**src/rtl/adc_pkg.sv**
```systemverilog
// Shared constants and types for the packed ADC word format.
// Four 14-bit samples sit in 16-bit lanes; the top two bits of each lane are padding.
package adc_pkg;

  localparam int SAMPLE_W = 14;
  localparam int LANE_W   = 16;
  localparam int LANES    = 4;
  localparam int WORD_W   = LANE_W * LANES;

  localparam logic [WORD_W-1:0] PAD_MASK = 64'hC000_C000_C000_C000;

  typedef logic [1:0] lane_idx_t;

  typedef enum logic [2:0] {
    EMPTY,
    LANE0,
    LANE1,
    LANE2,
    LANE3
  } unpack_state_t;

  function automatic logic has_pad_bits(input logic [WORD_W-1:0] word);
    return |(word & PAD_MASK);
  endfunction

endpackage

```
**src/rtl/adc_word_fifo.sv**
```systemverilog
// Small synchronous word FIFO; head is a registered entry selected by the registered read pointer,
// so it is valid as soon as the FIFO is non-empty.
module adc_word_fifo #(
  parameter int DEPTH = 2,
  parameter int WIDTH = 64
) (
  input  logic                       i_62clk,
  input  logic                       i_nreset,
  input  logic                       push,
  input  logic [WIDTH-1:0]           push_data,
  input  logic                       pop,
  output logic [WIDTH-1:0]           head,
  output logic                       full,
  output logic                       empty,
  output logic [$clog2(DEPTH):0]     count
);

  localparam int PTR_W = $clog2(DEPTH);
  localparam logic [PTR_W:0] COUNT_FULL = (PTR_W + 1)'(DEPTH);
  localparam logic [PTR_W:0] COUNT_ZERO = '0;

  logic [WIDTH-1:0] mem [DEPTH];
  logic [PTR_W-1:0] wr_ptr_reg;
  logic [PTR_W-1:0] rd_ptr_reg;
  logic [PTR_W:0]   count_reg;
  logic             do_push;
  logic             do_pop;

  assign do_push = push && (count_reg != COUNT_FULL);
  assign do_pop  = pop && (count_reg != COUNT_ZERO);

  // Storage needs no reset: nothing reads an entry before it has been written.
  always_ff @(posedge i_62clk) begin
    if (do_push) begin
      mem[wr_ptr_reg] <= push_data;
    end
  end

  always_ff @(posedge i_62clk or negedge i_nreset) begin
    if (!i_nreset) begin
      wr_ptr_reg <= '0;
      rd_ptr_reg <= '0;
      count_reg  <= '0;
    end else begin
      if (do_push) begin
        wr_ptr_reg <= wr_ptr_reg + 1'b1;
      end
      if (do_pop) begin
        rd_ptr_reg <= rd_ptr_reg + 1'b1;
      end
      if (do_push && !do_pop) begin
        count_reg <= count_reg + 1'b1;
      end else if (do_pop && !do_push) begin
        count_reg <= count_reg - 1'b1;
      end
    end
  end

  assign head  = mem[rd_ptr_reg];
  assign full  = (count_reg == COUNT_FULL);
  assign empty = (count_reg == COUNT_ZERO);
  assign count = count_reg;

endmodule

```
**src/rtl/adc_word_unpacker.sv**
```systemverilog
// Buffers packed 4-sample ADC words and replays them as a 14-bit sample stream, lane0 first.
// Also flags nonzero pad bits on accepted words and counts fully emitted words.
module adc_word_unpacker
  import adc_pkg::*;
#(
  parameter int FIFO_DEPTH = 2,
  parameter int CNT_W      = 16
) (
  input  logic                i_62clk,
  input  logic                i_nreset,
  input  logic [WORD_W-1:0]   i_word,
  input  logic                i_word_valid,
  output logic                o_word_ready,
  output logic [SAMPLE_W-1:0] o_sample,
  output logic                o_sample_valid,
  input  logic                i_sample_ready,
  output logic [1:0]          o_lane,
  output logic                o_pad_err,
  input  logic                i_clear_err,
  output logic [CNT_W-1:0]    o_word_count
);

  localparam int FIFO_CNT_W = $clog2(FIFO_DEPTH) + 1;

  unpack_state_t         state_reg;
  unpack_state_t         state_next;
  logic [WORD_W-1:0]     fifo_head;
  logic                  fifo_full;
  logic                  fifo_empty;
  logic [FIFO_CNT_W-1:0] fifo_count;
  logic                  push;
  logic                  pop;
  logic                  sample_valid;
  lane_idx_t             lane;
  logic [SAMPLE_W-1:0]   sample;
  logic [SAMPLE_W-1:0]   lane_sample [LANES];
  logic                  pad_err_reg;
  logic [CNT_W-1:0]      word_count_reg;

  // Ready depends only on registered occupancy, never on downstream ready.
  assign o_word_ready = !fifo_full;
  assign push         = i_word_valid && !fifo_full;

  adc_word_fifo #(
    .DEPTH (FIFO_DEPTH),
    .WIDTH (WORD_W)
  ) u_fifo (
    .i_62clk   (i_62clk),
    .i_nreset  (i_nreset),
    .push      (push),
    .push_data (i_word),
    .pop       (pop),
    .head      (fifo_head),
    .full      (fifo_full),
    .empty     (fifo_empty),
    .count     (fifo_count)
  );

  for (genvar gi = 0; gi < LANES; gi++) begin : g_lane
    assign lane_sample[gi] = fifo_head[gi*LANE_W +: SAMPLE_W];
  end

  always_ff @(posedge i_62clk or negedge i_nreset) begin
    if (!i_nreset) begin
      state_reg <= EMPTY;
    end else begin
      state_reg <= state_next;
    end
  end

  always_comb begin
    state_next   = state_reg;
    sample_valid = 1'b0;
    lane         = '0;
    pop          = 1'b0;
    sample       = '0;
    case (state_reg)
      EMPTY: begin
        if (!fifo_empty) begin
          state_next = LANE0;
        end
      end
      LANE0: begin
        sample_valid = 1'b1;
        lane         = 2'd0;
        if (i_sample_ready) begin
          state_next = LANE1;
        end
      end
      LANE1: begin
        sample_valid = 1'b1;
        lane         = 2'd1;
        if (i_sample_ready) begin
          state_next = LANE2;
        end
      end
      LANE2: begin
        sample_valid = 1'b1;
        lane         = 2'd2;
        if (i_sample_ready) begin
          state_next = LANE3;
        end
      end
      LANE3: begin
        sample_valid = 1'b1;
        lane         = 2'd3;
        if (i_sample_ready) begin
          pop = 1'b1;
          // Chain straight into the next buffered word so full-rate streams have no bubble.
          state_next = (fifo_count > FIFO_CNT_W'(1)) ? LANE0 : EMPTY;
        end
      end
      default: begin
        state_next = EMPTY;
      end
    endcase
    if (sample_valid) begin
      sample = lane_sample[lane];
    end
  end

  assign o_sample_valid = sample_valid;
  assign o_sample       = sample;
  assign o_lane         = lane;

  always_ff @(posedge i_62clk or negedge i_nreset) begin
    if (!i_nreset) begin
      pad_err_reg    <= 1'b0;
      word_count_reg <= '0;
    end else begin
      // A new pad violation takes priority over a simultaneous clear.
      if (push && has_pad_bits(i_word)) begin
        pad_err_reg <= 1'b1;
      end else if (i_clear_err) begin
        pad_err_reg <= 1'b0;
      end
      if (pop) begin
        word_count_reg <= word_count_reg + 1'b1;
      end
    end
  end

  assign o_pad_err    = pad_err_reg;
  assign o_word_count = word_count_reg;

endmodule

```
**config.mk**
```make
export PLATFORM = asap7
export DESIGN_NAME = adc_word_unpacker
export DESIGN_NICKNAME = d
export VERILOG_FILES = /design/src/rtl/adc_pkg.sv /design/src/rtl/adc_word_fifo.sv /design/src/rtl/adc_word_unpacker.sv
export SDC_FILE = /design/constraint.sdc
export NUM_CORES = 1
export LEC_CHECK = 0
export BUFFER_PORTS_ARGS = -buffer_cell BUFx2_ASAP7_75t_R
export CORE_MARGIN = 1.5
export CORE_UTILIZATION = 54
export CORNER = TC
export CTS_BUF_LIST = BUFx4_ASAP7_75t_R BUFx8_ASAP7_75t_R
export DETAILED_ROUTE_END_ITERATION = 7
export GPL_TIMING_DRIVEN = 0
export PLACE_DENSITY_LB_ADDON = 0.08
export SLEW_MARGIN = 20
export SYNTH_ARGS = -nofsm -noshare
export SYNTH_HDL_FRONTEND = slang
export SYNTH_SLANG_ARGS = --single-unit
```
**constraint.sdc**
```tcl
# times in ps, capacitances in fF
create_clock -name i_62clk -period 810 [get_ports i_62clk]
set_clock_uncertainty 15 [all_clocks]
set_input_delay 40.5 -clock i_62clk [delete_from_list [all_inputs] [get_ports i_62clk]]
set_output_delay 40.5 -clock i_62clk [all_outputs]
set_load 1 [all_outputs]
```
==> results of run 1 <==
-- layout make-up --
cell class | count | area [µm²] | area share (%)
Clock inverter | 12 | 0.933 | 0.792
Clock buffer | 20 | 3.35 | 2.85
Buffer | 52 | 4.18 | 3.55
Multi-Input combinational cell | 469 | 44.9 | 38.1
Tie cell | 24 | 1.05 | 0.891
Inverter | 27 | 1.20 | 1.01
Timing Repair Buffer | 243 | 17.7 | 15.0
Sequential cell | 136 | 41.8 | 35.4
Tap cell | 94 | 2.74 | 2.33
-- routing by layer --
metal  vias to the layer above  track usage, %  routed length [µm]
M6                           0               0                   0
M1                        2846               -                   -
M3                         437            19.6                1040
M4                          79            3.39                 202
M5                           0            2.77                  79
M7                           -               0                   0
M2                        3860            23.1                 832
-- worst min-delay path: cells and delay by family --
kind,cells,cell delay (ps)
buffers and inverters,3,50
AOI/OAI and AO/OA,1,20
-- kinds of logic (layout without fill, tap and decap cells) --
| family | Yosys count | in the layout | synth area share, % |
|---|---|---|---|
| AO/OA/AOI/OAI | 213 | 213 | 22.5 |
| buffers and inverters | 79 | 354 | 5.85 |
| other | 1 | 24 | 0.0475 |
| AND/OR/NAND/NOR | 240 | 240 | 23.4 |
| flip-flops | 136 | 136 | 45.4 |
| XOR/XNOR | 16 | 16 | 2.91 |
-- where the power goes --
part / internal, W / switching [W] / total, W
logic: 0.000306 / 0.000295 / 0.000601
registers: 0.000366 / 0.0000747 / 0.000441
clock network: 0.0000849 / 0.0000792 / 0.000164
total: 0.000757 / 0.000449 / 0.00121
-- how the worst min path moves through the flow --
stage	startpoint	endpoint
finish	i_word[7]	u_fifo.mem[1][7]$_DFFE_PP_
detailed placement	i_nreset	o_pad_err$_DFFE_PN0P_
floorplan	i_nreset	o_pad_err$_DFFE_PN0P_
global placement	i_nreset	o_pad_err$_DFFE_PN0P_
CTS	i_word[9]	u_fifo.mem[1][9]$_DFFE_PP_
global route	i_word[19]	u_fifo.mem[0][19]$_DFFE_PP_
-- through the flow --
step	cells	setup slack (ps)	total power [W]
CTS	1061	392	0.00120
finish	1077	390	0.00121
floorplan	708	517	0.000908
detailed placement	904	477	0.00103
global placement	904	478	0.00102
global route	1077	378	0.00124
-- repair_timing --
action	in CTS	in global routing
endpoints found under the hold margin	142	25
setup buffers	0	0
hold buffers	125	16
-- Yosys cell counts (all sizes together) (3+ instances only) --
| cell | count |
|---|---|
| AO21 | 158 |
| NOR2 | 116 |
| DFFHQN | 112 |
| BUF | 52 |
| NAND2 | 48 |
| AND2 | 45 |
| INV | 27 |
| DFFASRHQN | 24 |
| OAI21 | 19 |
| AO32 | 16 |
| AO221 | 15 |
| XNOR2 | 14 |
| OR3 | 9 |
| OR4 | 8 |
| OR5 | 6 |
| OR2 | 4 |
| AND3 | 3 |
==> results.sh, run 1 <==
export IMPL_outcome="finished, final reports clean"
export IMPL_critPathMaxStageDelay_ps=60
export IMPL_crit_top_cell="BUFx6f"
export IMPL_peakVddDrop_mv=3.05
export IMPL_path_clk_slew_ps=17
export IMPL_rsz0062_at_grt="false"
export IMPL_crit_path_end_kind="output port"
export IMPL_cts_buffers=17
export IMPL_largest_reg_flops=112
export IMPL_reg2reg_depth=7
export IMPL_path_buf_inv=4
export IMPL_async_reset_ff_share_pct=17.6
export IMPL_h_tree_depth=4
export IMPL_pwr_density_cell_mw_per_mm2=10200
export IMPL_cp_slowest_cell="DFFASRHQNx1"
export IMPL_ff2ff_setup_slack_ps=505
export IMPL_p_leak_nw=90.6
export IMPL_wl_per_cell_um=2.00
export IMPL_drt_drc_violations_left=0
export IMPL_clk_latency_ps=78
export IMPL_drt_iter0_drc=196
export IMPL_n_fill_cell=866
export IMPL_num_vias=7222
export IMPL_crit_arrival_ps=364
export IMPL_ios=104
export IMPL_grtUsageTotal_pct=10.0
export IMPL_final_nets=1039
export IMPL_ys_warn_count=1
export IMPL_tritoncts="built"
export IMPL_ys_ff_latch=136
export IMPL_fmax_ghz=2.38
export IMPL_diodes=0
export IMPL_wl_um=2160
export IMPL_synth_area_leaders="DFFHQNx1 (35%), AO21x1 (15%), NOR2x1 (11%)"
export IMPL_row_count=47
export IMPL_layout_commonest_cell="BUFx2"
export IMPL_vias_per_cell=6.71
export IMPL_cap_violations=0
export IMPL_syn_area_um2=92.0
export IMPL_clock_tree_buffer_depth=2
export IMPL_gp_congestion=0.559
export IMPL_drt_pass1_iter_count=4
export IMPL_min_path_type="in -> reg"
export IMPL_path_cells="BUFx6f, XOR2x2, NAND2x2, INVx2, BUFx6f, AO21x1, AO32x1, BUFx2"
export IMPL_grt_pass1_vias=6815
export IMPL_whs_ps=2.56
export IMPL_initial_core_util_pct=55.7
export IMPL_die_h_um=16.1
export IMPL_grt_overflow=0
export IMPL_crit_cells=8
export IMPL_yosys_area_top_type="DFFHQNx1"
export IMPL_path_max_fanout=10
export IMPL_critPathCapture="o_sample[4]"
export IMPL_grt_pass1_wl_um=3380
export IMPL_core_area_um2=165
export IMPL_fp_dieW_um=16.1
export IMPL_ys_seq_area_share_pct=45.4
export IMPL_rr_endpoint="u_fifo.mem[1][39]$_DFFE_PP_"
export IMPL_grt_max_degree=25
export IMPL_design_die_area_um2=258
export IMPL_fin_area_um2=118
export IMPL_crit_start="state_reg[1]$_DFFE_PN0P_"
export IMPL_ys_dominant_reg_cell="DFFHQNx1"
export IMPL_setup_viol=0
export IMPL_crit_required_ps=755
export IMPL_final_max_slew_viol_count=0
export IMPL_fin_crit_sh_pct=51.8
export IMPL_startpoint_type="register"
export IMPL_cts_sinks=136
export IMPL_whs_path_depth=4
export IMPL_r2r_start="u_fifo.count[0]$_DFFE_PN0P_"
export IMPL_dp_hpwl_um=1540
export IMPL_synth_distinct_cells=30
export IMPL_detail_route_antenna_nets=0
export IMPL_synth_cells=685
export IMPL_worstSetupPathType="reg -> out"
export IMPL_io_buffers=102
export IMPL_maxSlewHeadroom_pct=67.4
export IMPL_worstMarginPinSlew_ps=104
export IMPL_setup_tns_ps=0
export IMPL_clockRootBuffer="BUFx4"
export IMPL_layout_drive_gt1_share_pct=39.9
export IMPL_avgSynthCellArea_um2=0.134
export IMPL_layout_common_cells="BUFx2 (280), AO21x1 (158), NOR2x1 (116)"
export IMPL_ctsResizeCount=0
export IMPL_syn2layout_area_growth_pct=28.0
export IMPL_finalHoldViolCount=0
export IMPL_yosysTopAreaCellShare_pct=35.5
export IMPL_final_util_pct=71.3
export IMPL_place_area_um2=103
export IMPL_critical_path_top_delay_family="buffers and inverters"
export IMPL_finalCriticalPeriod_ps=420
No activity file was read; power rests on OpenSTA's default activity.
==> run 2: changes to the inputs <==
==> constraint.sdc (replaced) <==
# times in ps, capacitances in fF
create_clock -name i_62clk -period 360 [get_ports i_62clk]
set_clock_uncertainty 15 [all_clocks]
set_input_delay 18 -clock i_62clk [delete_from_list [all_inputs] [get_ports i_62clk]]
set_output_delay 18 -clock i_62clk [all_outputs]
set_load 1 [all_outputs]
==> results.sh, run 2 (synthesized netlist as in run 1, its figures left out) <==
export IMPL_outcome="complete, but fails checks"
export IMPL_violations="setup timing"
export IMPL_cts_buffers=17
export IMPL_die_h_um=16.1
export IMPL_wl_m3_um=1240
export IMPL_crit_required_ps=327
export IMPL_gp_congestion=0.559
export IMPL_ios=104
export IMPL_pwr_density_cell_mw_per_mm2=22500
export IMPL_path_cells="XOR2x2, BUFx3, AO221x1, OAI21x1, AO32x1, BUFx3"
export IMPL_peakVddDrop_mv=7.58
export IMPL_fin_ws_ps=-4.03
export IMPL_path_max_fanout=5
export IMPL_rr_endpoint="u_fifo.mem[1][39]$_DFFE_PP_"
export IMPL_critPathMaxStageDelay_ps=68
export IMPL_ff2ff_setup_slack_ps=36
export IMPL_final_max_slew_viol_count=0
export IMPL_critical_path_top_delay_family="compound AO/OA/AOI/OAI gates"
export IMPL_num_vias=8216
export IMPL_grtUsageTotal_pct=10.5
export IMPL_initial_core_util_pct=55.7
export IMPL_h_tree_depth=4
export IMPL_wl_m4_um=227
export IMPL_path_clk_slew_ps=17
export IMPL_post_place_ws_ps=49.5
export IMPL_maxSlewHeadroom_pct=67.0
export IMPL_fin_crit_sh_pct=101
export IMPL_crit_path_end_kind="output port"
export IMPL_cap_violations=0
export IMPL_path_buf_inv=2
export IMPL_n_fill_cell=754
export IMPL_vias_per_cell=6.61
export IMPL_min_path_type="in -> async"
export IMPL_finalHoldViolCount=0
export IMPL_final_nets=1205
export IMPL_core_area_um2=165
export IMPL_fin_area_um2=131
export IMPL_crit_top_cell="BUFx3"
export IMPL_largest_reg_flops=112
export IMPL_worstSetupPathType="reg -> out"
export IMPL_layout_commonest_cell="BUFx2"
export IMPL_syn2layout_area_growth_pct=42.1
export IMPL_io_buffers=102
export IMPL_wl_um=2430
export IMPL_fp_dieW_um=16.1
export IMPL_tritoncts="built"
export IMPL_fmax_ghz=2.75
export IMPL_grt_max_degree=25
export IMPL_row_count=47
export IMPL_cp_slowest_cell="DFFASRHQNx1"
export IMPL_diodes=0
export IMPL_finalCriticalPeriod_ps=364
export IMPL_grt_overflow=0
export IMPL_clk_latency_ps=78
export IMPL_cts_sinks=136
export IMPL_wl_per_cell_um=1.95
export IMPL_rsz0062_at_grt="true"
export IMPL_wl_m2_um=881
export IMPL_drt_pass1_iter_count=4
export IMPL_drt_drc_violations_left=0
export IMPL_reg2reg_depth=8
export IMPL_worstMarginPinSlew_ps=106
export IMPL_grt_pass1_vias=7239
export IMPL_clockRootBuffer="BUFx4"
export IMPL_grt_pass1_wl_um=3560
export IMPL_dp_hpwl_um=1540
export IMPL_p_leak_nw=104
export IMPL_setup_viol=8
export IMPL_place_area_um2=103
export IMPL_startpoint_type="register"
export IMPL_crit_arrival_ps=331
export IMPL_detail_route_antenna_nets=0
export IMPL_top_layer_used="M5"
export IMPL_layout_common_cells="BUFx2 (413), AO21x1 (158), NOR2x1 (116)"
export IMPL_design_die_area_um2=258
export IMPL_layout_drive_gt1_share_pct=48.6
export IMPL_drt_iter0_drc=264
export IMPL_r2r_start="u_fifo.count[0]$_DFFE_PN0P_"
export IMPL_clock_tree_buffer_depth=2
==> run 2: worst register-to-register path, stage delays in order, from the launching register on <==
cell and delay, ps:
DFFASRHQNx1 82, INVx1 28, OA211x2 32, BUFx2 25
BUFx3 34, BUFx3 41, NOR2x1 18, AO21x1 24
BUFx2 19
==> run 2: how the worst max path moves through the flow <==
stage / startpoint / end / depth (start not counted)
2_1_floorplan: state_reg[0]$_DFFE_PN0P_ / o_word_count[14]$_DFFE_PN0P_ / 5
6_report: state_reg[1]$_DFFE_PN0P_ / o_sample[8] / 6
4_1_cts: state_reg[1]$_DFFE_PN0P_ / o_sample[9] / 7
5_1_grt: state_reg[1]$_DFFE_PN0P_ / o_sample[4] / 7
3_5_place_dp: state_reg[1]$_DFFE_PN0P_ / o_sample[4] / 8
3_3_place_gp: state_reg[0]$_DFFE_PN0P_ / o_sample[10] / 6
==> run 2: power by group <==
group / total [W] / internal (W) / switching [W]
Combinational: 0.00158 / 0.000853 / 0.000726
Sequential: 0.000992 / 0.000825 / 0.000168
Clock: 0.000371 / 0.000191 / 0.000180
==> run 2: what timing repair did <==
| action | CTS | global route |
|---|---|---|
| hold endpoints to repair | 143 | 58 |
| setup buffers | 8 | 1 |
| cloned | 0 | 1 |
| setup endpoints to repair | 15 | 15 |
| hold buffers | 191 | 107 |
| pin swaps | 2 | 8 |
| gates resized for setup | 28 | 9 |
==> run 2: final cells by class <==
type,count,area (µm²),share of cell area (%)
Timing Repair Buffer,410,30.4,23.2
Clock buffer,20,3.35,2.56
Multi-Input combinational cell,469,44.9,34.3
Buffer,51,4.51,3.45
Inverter,27,1.21,0.925
Clock inverter,12,0.933,0.714
Tie cell,24,1.05,0.803
Tap cell,94,2.74,2.10
Sequential cell,136,41.8,31.9
==> run 2: metrics by stage <==
stage | std cells | hold slack, ps | setup TNS, ps | utilization, % | total power [W]
finish | 1243 | 4.54 | -13.2 | 79.2 | 0.00294
global placement | 904 | 22.8 | 0 | 62.5 | 0.00230
detailed placement | 904 | 23.2 | 0 | 62.5 | 0.00232
global route | 1243 | 3.96 | -152 | 79.2 | 0.00302
floorplan | 708 | -18.2 | 0 | - | 0.00204
CTS | 1135 | -53.1 | -40.0 | 74.3 | 0.00285
==> run 2: layer usage <==
| metal | vias to the layer above | track usage, % |
|---|---|---|
| M7 | - | 0 |
| M6 | 0 | 0 |
| M5 | 0 | 2.63 |
| M4 | 92 | 3.37 |
| M3 | 558 | 21.3 |
| M2 | 4387 | 23.9 |
| M1 | 3179 | - |
==> run 3: changes to the inputs <==
--- a/config.mk
+++ b/config.mk
@@ -7,13 +7,12 @@
 export LEC_CHECK = 0
 export BUFFER_PORTS_ARGS = -buffer_cell BUFx2_ASAP7_75t_R
 export CORE_MARGIN = 1.5
-export CORE_UTILIZATION = 54
+export CORE_UTILIZATION = 50
 export CORNER = TC
 export CTS_BUF_LIST = BUFx4_ASAP7_75t_R BUFx8_ASAP7_75t_R
 export DETAILED_ROUTE_END_ITERATION = 7
 export GPL_TIMING_DRIVEN = 0
 export PLACE_DENSITY_LB_ADDON = 0.08
-export SLEW_MARGIN = 20
 export SYNTH_ARGS = -nofsm -noshare
 export SYNTH_HDL_FRONTEND = slang
 export SYNTH_SLANG_ARGS = --single-unit
==> constraint.sdc (replaced) <==
# times in ps, capacitances in fF
create_clock -name i_62clk -period 360 [get_ports i_62clk]
set_clock_uncertainty 15 [all_clocks]
set_input_delay 0 -clock i_62clk [delete_from_list [all_inputs] [get_ports i_62clk]]
set_output_delay 0 -clock i_62clk [all_outputs]
set_load 1 [all_outputs]
==> results.sh, run 3 (synthesized netlist as in run 1, its figures left out) <==
export IMPL_outcome="finished, final reports clean"
export IMPL_grt_overflow=0
export IMPL_fin_crit_sh_pct=97.2
export IMPL_layout_common_cells="BUFx2 (491), AO21x1 (158), NOR2x1 (116)"
export IMPL_reg2reg_depth=8
export IMPL_syn2layout_area_growth_pct=47.3
export IMPL_clock_tree_buffer_depth=2
export IMPL_detail_route_antenna_nets=0
export IMPL_final_max_slew_viol_count=0
export IMPL_initial_core_util_pct=51.3
export IMPL_final_nets=1272
export IMPL_drt_pass1_iter_count=4
export IMPL_whs_path_depth=6
export IMPL_final_util_pct=75.6
export IMPL_power_switching_w=0.00107
export IMPL_row_count=49
export IMPL_pwr_density_cell_mw_per_mm2=21700
export IMPL_grt_pass1_wl_um=3580
export IMPL_maxSlewHeadroom_pct=67.5
export IMPL_cap_violations=0
export IMPL_grt_max_degree=25
export IMPL_design_die_area_um2=274
export IMPL_die_h_um=16.6
export IMPL_crit_path_end_kind="output port"
export IMPL_h_tree_depth=4
export IMPL_wl_um=2530
export IMPL_worstSetupPathType="reg -> out"
export IMPL_crit_required_ps=345
export IMPL_place_area_um2=103
export IMPL_rsz0062_at_grt="true"
export IMPL_path_max_fanout=10
export IMPL_drt_iter0_drc=203
export IMPL_wl_per_cell_um=1.93
export IMPL_grt_pass1_vias=7253
export IMPL_p_clk_share_pct=12.9
export IMPL_io_buffers=102
export IMPL_finalHoldViolCount=0
export IMPL_grtUsageTotal_pct=9.93
export IMPL_fin_area_um2=136
export IMPL_peakVddDrop_mv=6.66
export IMPL_diodes=0
export IMPL_gp_congestion=0.567
export IMPL_worstMarginPinSlew_ps=104
export IMPL_tritoncts="built"
export IMPL_post_place_ws_ps=57.4
export IMPL_cts_sinks=136
export IMPL_p_leak_nw=108
export IMPL_layout_drive_gt1_share_pct=51.5
export IMPL_ios=104
export IMPL_core_area_um2=179
export IMPL_swShare_pct=36.3
export IMPL_fmax_ghz=2.86
export IMPL_power_internal_w=0.00188
export IMPL_fp_dieW_um=16.6
export IMPL_p_seq_share_pct=33.7
export IMPL_pwr_share_comb_pct=53.4
export IMPL_largest_reg_flops=112
export IMPL_num_vias=8341
export IMPL_path_clk_slew_ps=17
export IMPL_setup_viol=0
export IMPL_dp_hpwl_um=1550
export IMPL_vias_per_cell=6.35
export IMPL_final_cells=1314
export IMPL_crit_arrival_ps=335
export IMPL_startpoint_type="register"
export IMPL_clk_latency_ps=79
export IMPL_clockRootBuffer="BUFx4"
export IMPL_drt_drc_violations_left=0
export IMPL_layout_commonest_cell="BUFx2"
export IMPL_cts_buffers=17
export IMPL_finalCriticalPeriod_ps=350
export IMPL_fin_ws_ps=9.92
export IMPL_dp_cells=908
export IMPL_min_path_type="in -> reg"
==> run 3: layer usage <==
layer	track usage [%]	vias to the layer above	wire length, µm
M6	0	0	0
M5	2.87	0	87
M1	-	3315	-
M4	3.04	87	220
M2	22.0	4446	905
M7	0	-	0
M3	20.3	493	1320
==> run 3: final cells by class <==
cell class / instances / area, µm²
multi-input combinational: 469 / 44.9
timing repair buffer: 477 / 35.1
tie: 24 / 1.05
tap: 98 / 2.86
fill: 905 / 43.7
clock buffer: 24 / 3.83
inverter: 27 / 1.22
buffer: 51 / 4.36
clock inverter: 8 / 0.583
sequential: 136 / 41.8
==> run 3: critical path: stages (launching register included) <==
cell         delay (ps)
DFFASRHQNx1          67
BUFx3                30
OR3x1                31
BUFx3                27
BUFx4f               31
NAND2x1              18
AO32x1               29
BUFx2                22
==> run 3: path summary, 6_finish.rpt <==
kind                                               from                           end  slack, ps
max                            state_reg[0]$_DFFE_PN0P_                   o_sample[3]         10
min                                          i_word[31]         o_pad_err$_DFFE_PN0P_         11
max reg2reg                 u_fifo.count[0]$_DFFE_PN0P_   u_fifo.mem[1][52]$_DFFE_PP_         32
min reg2reg                o_word_count[15]$_DFFE_PN0P_  o_word_count[15]$_DFFE_PN0P_         53
max in group asynchronous                      i_nreset      state_reg[0]$_DFFE_PN0P_        284
min in group asynchronous                      i_nreset         o_pad_err$_DFFE_PN0P_         13
==> run 3: timing repair <==
item,in CTS,in global routing
resized for setup,5,14
hold buffers,190,172
setup buffers,7,5
pin swaps,2,2
hold endpoints to repair,143,67
gates cloned,0,1
setup endpoints to repair,10,14
==> run 3: stage by stage <==
step	power, W	hold WS (ps)	TNS (ps)
6_report	0.00294	10.9	0
3_5_place_dp	0.00232	5.23	0
2_1_floorplan	0.00204	-36.2	0
3_3_place_gp	0.00231	4.90	0
5_1_grt	0.00303	9.04	-0.652
4_1_cts	0.00281	-72.0	0
==> run 3: power by group through the flow <==
stage          clock network [W]  logic [W]  registers (W)
6_report                0.000380    0.00157       0.000992
5_1_grt                 0.000394    0.00163        0.00100
4_1_cts                 0.000379    0.00145       0.000986
3_5_place_dp                   0    0.00132        0.00100
3_3_place_gp                   0    0.00131       0.000999
2_1_floorplan                  0    0.00106       0.000984
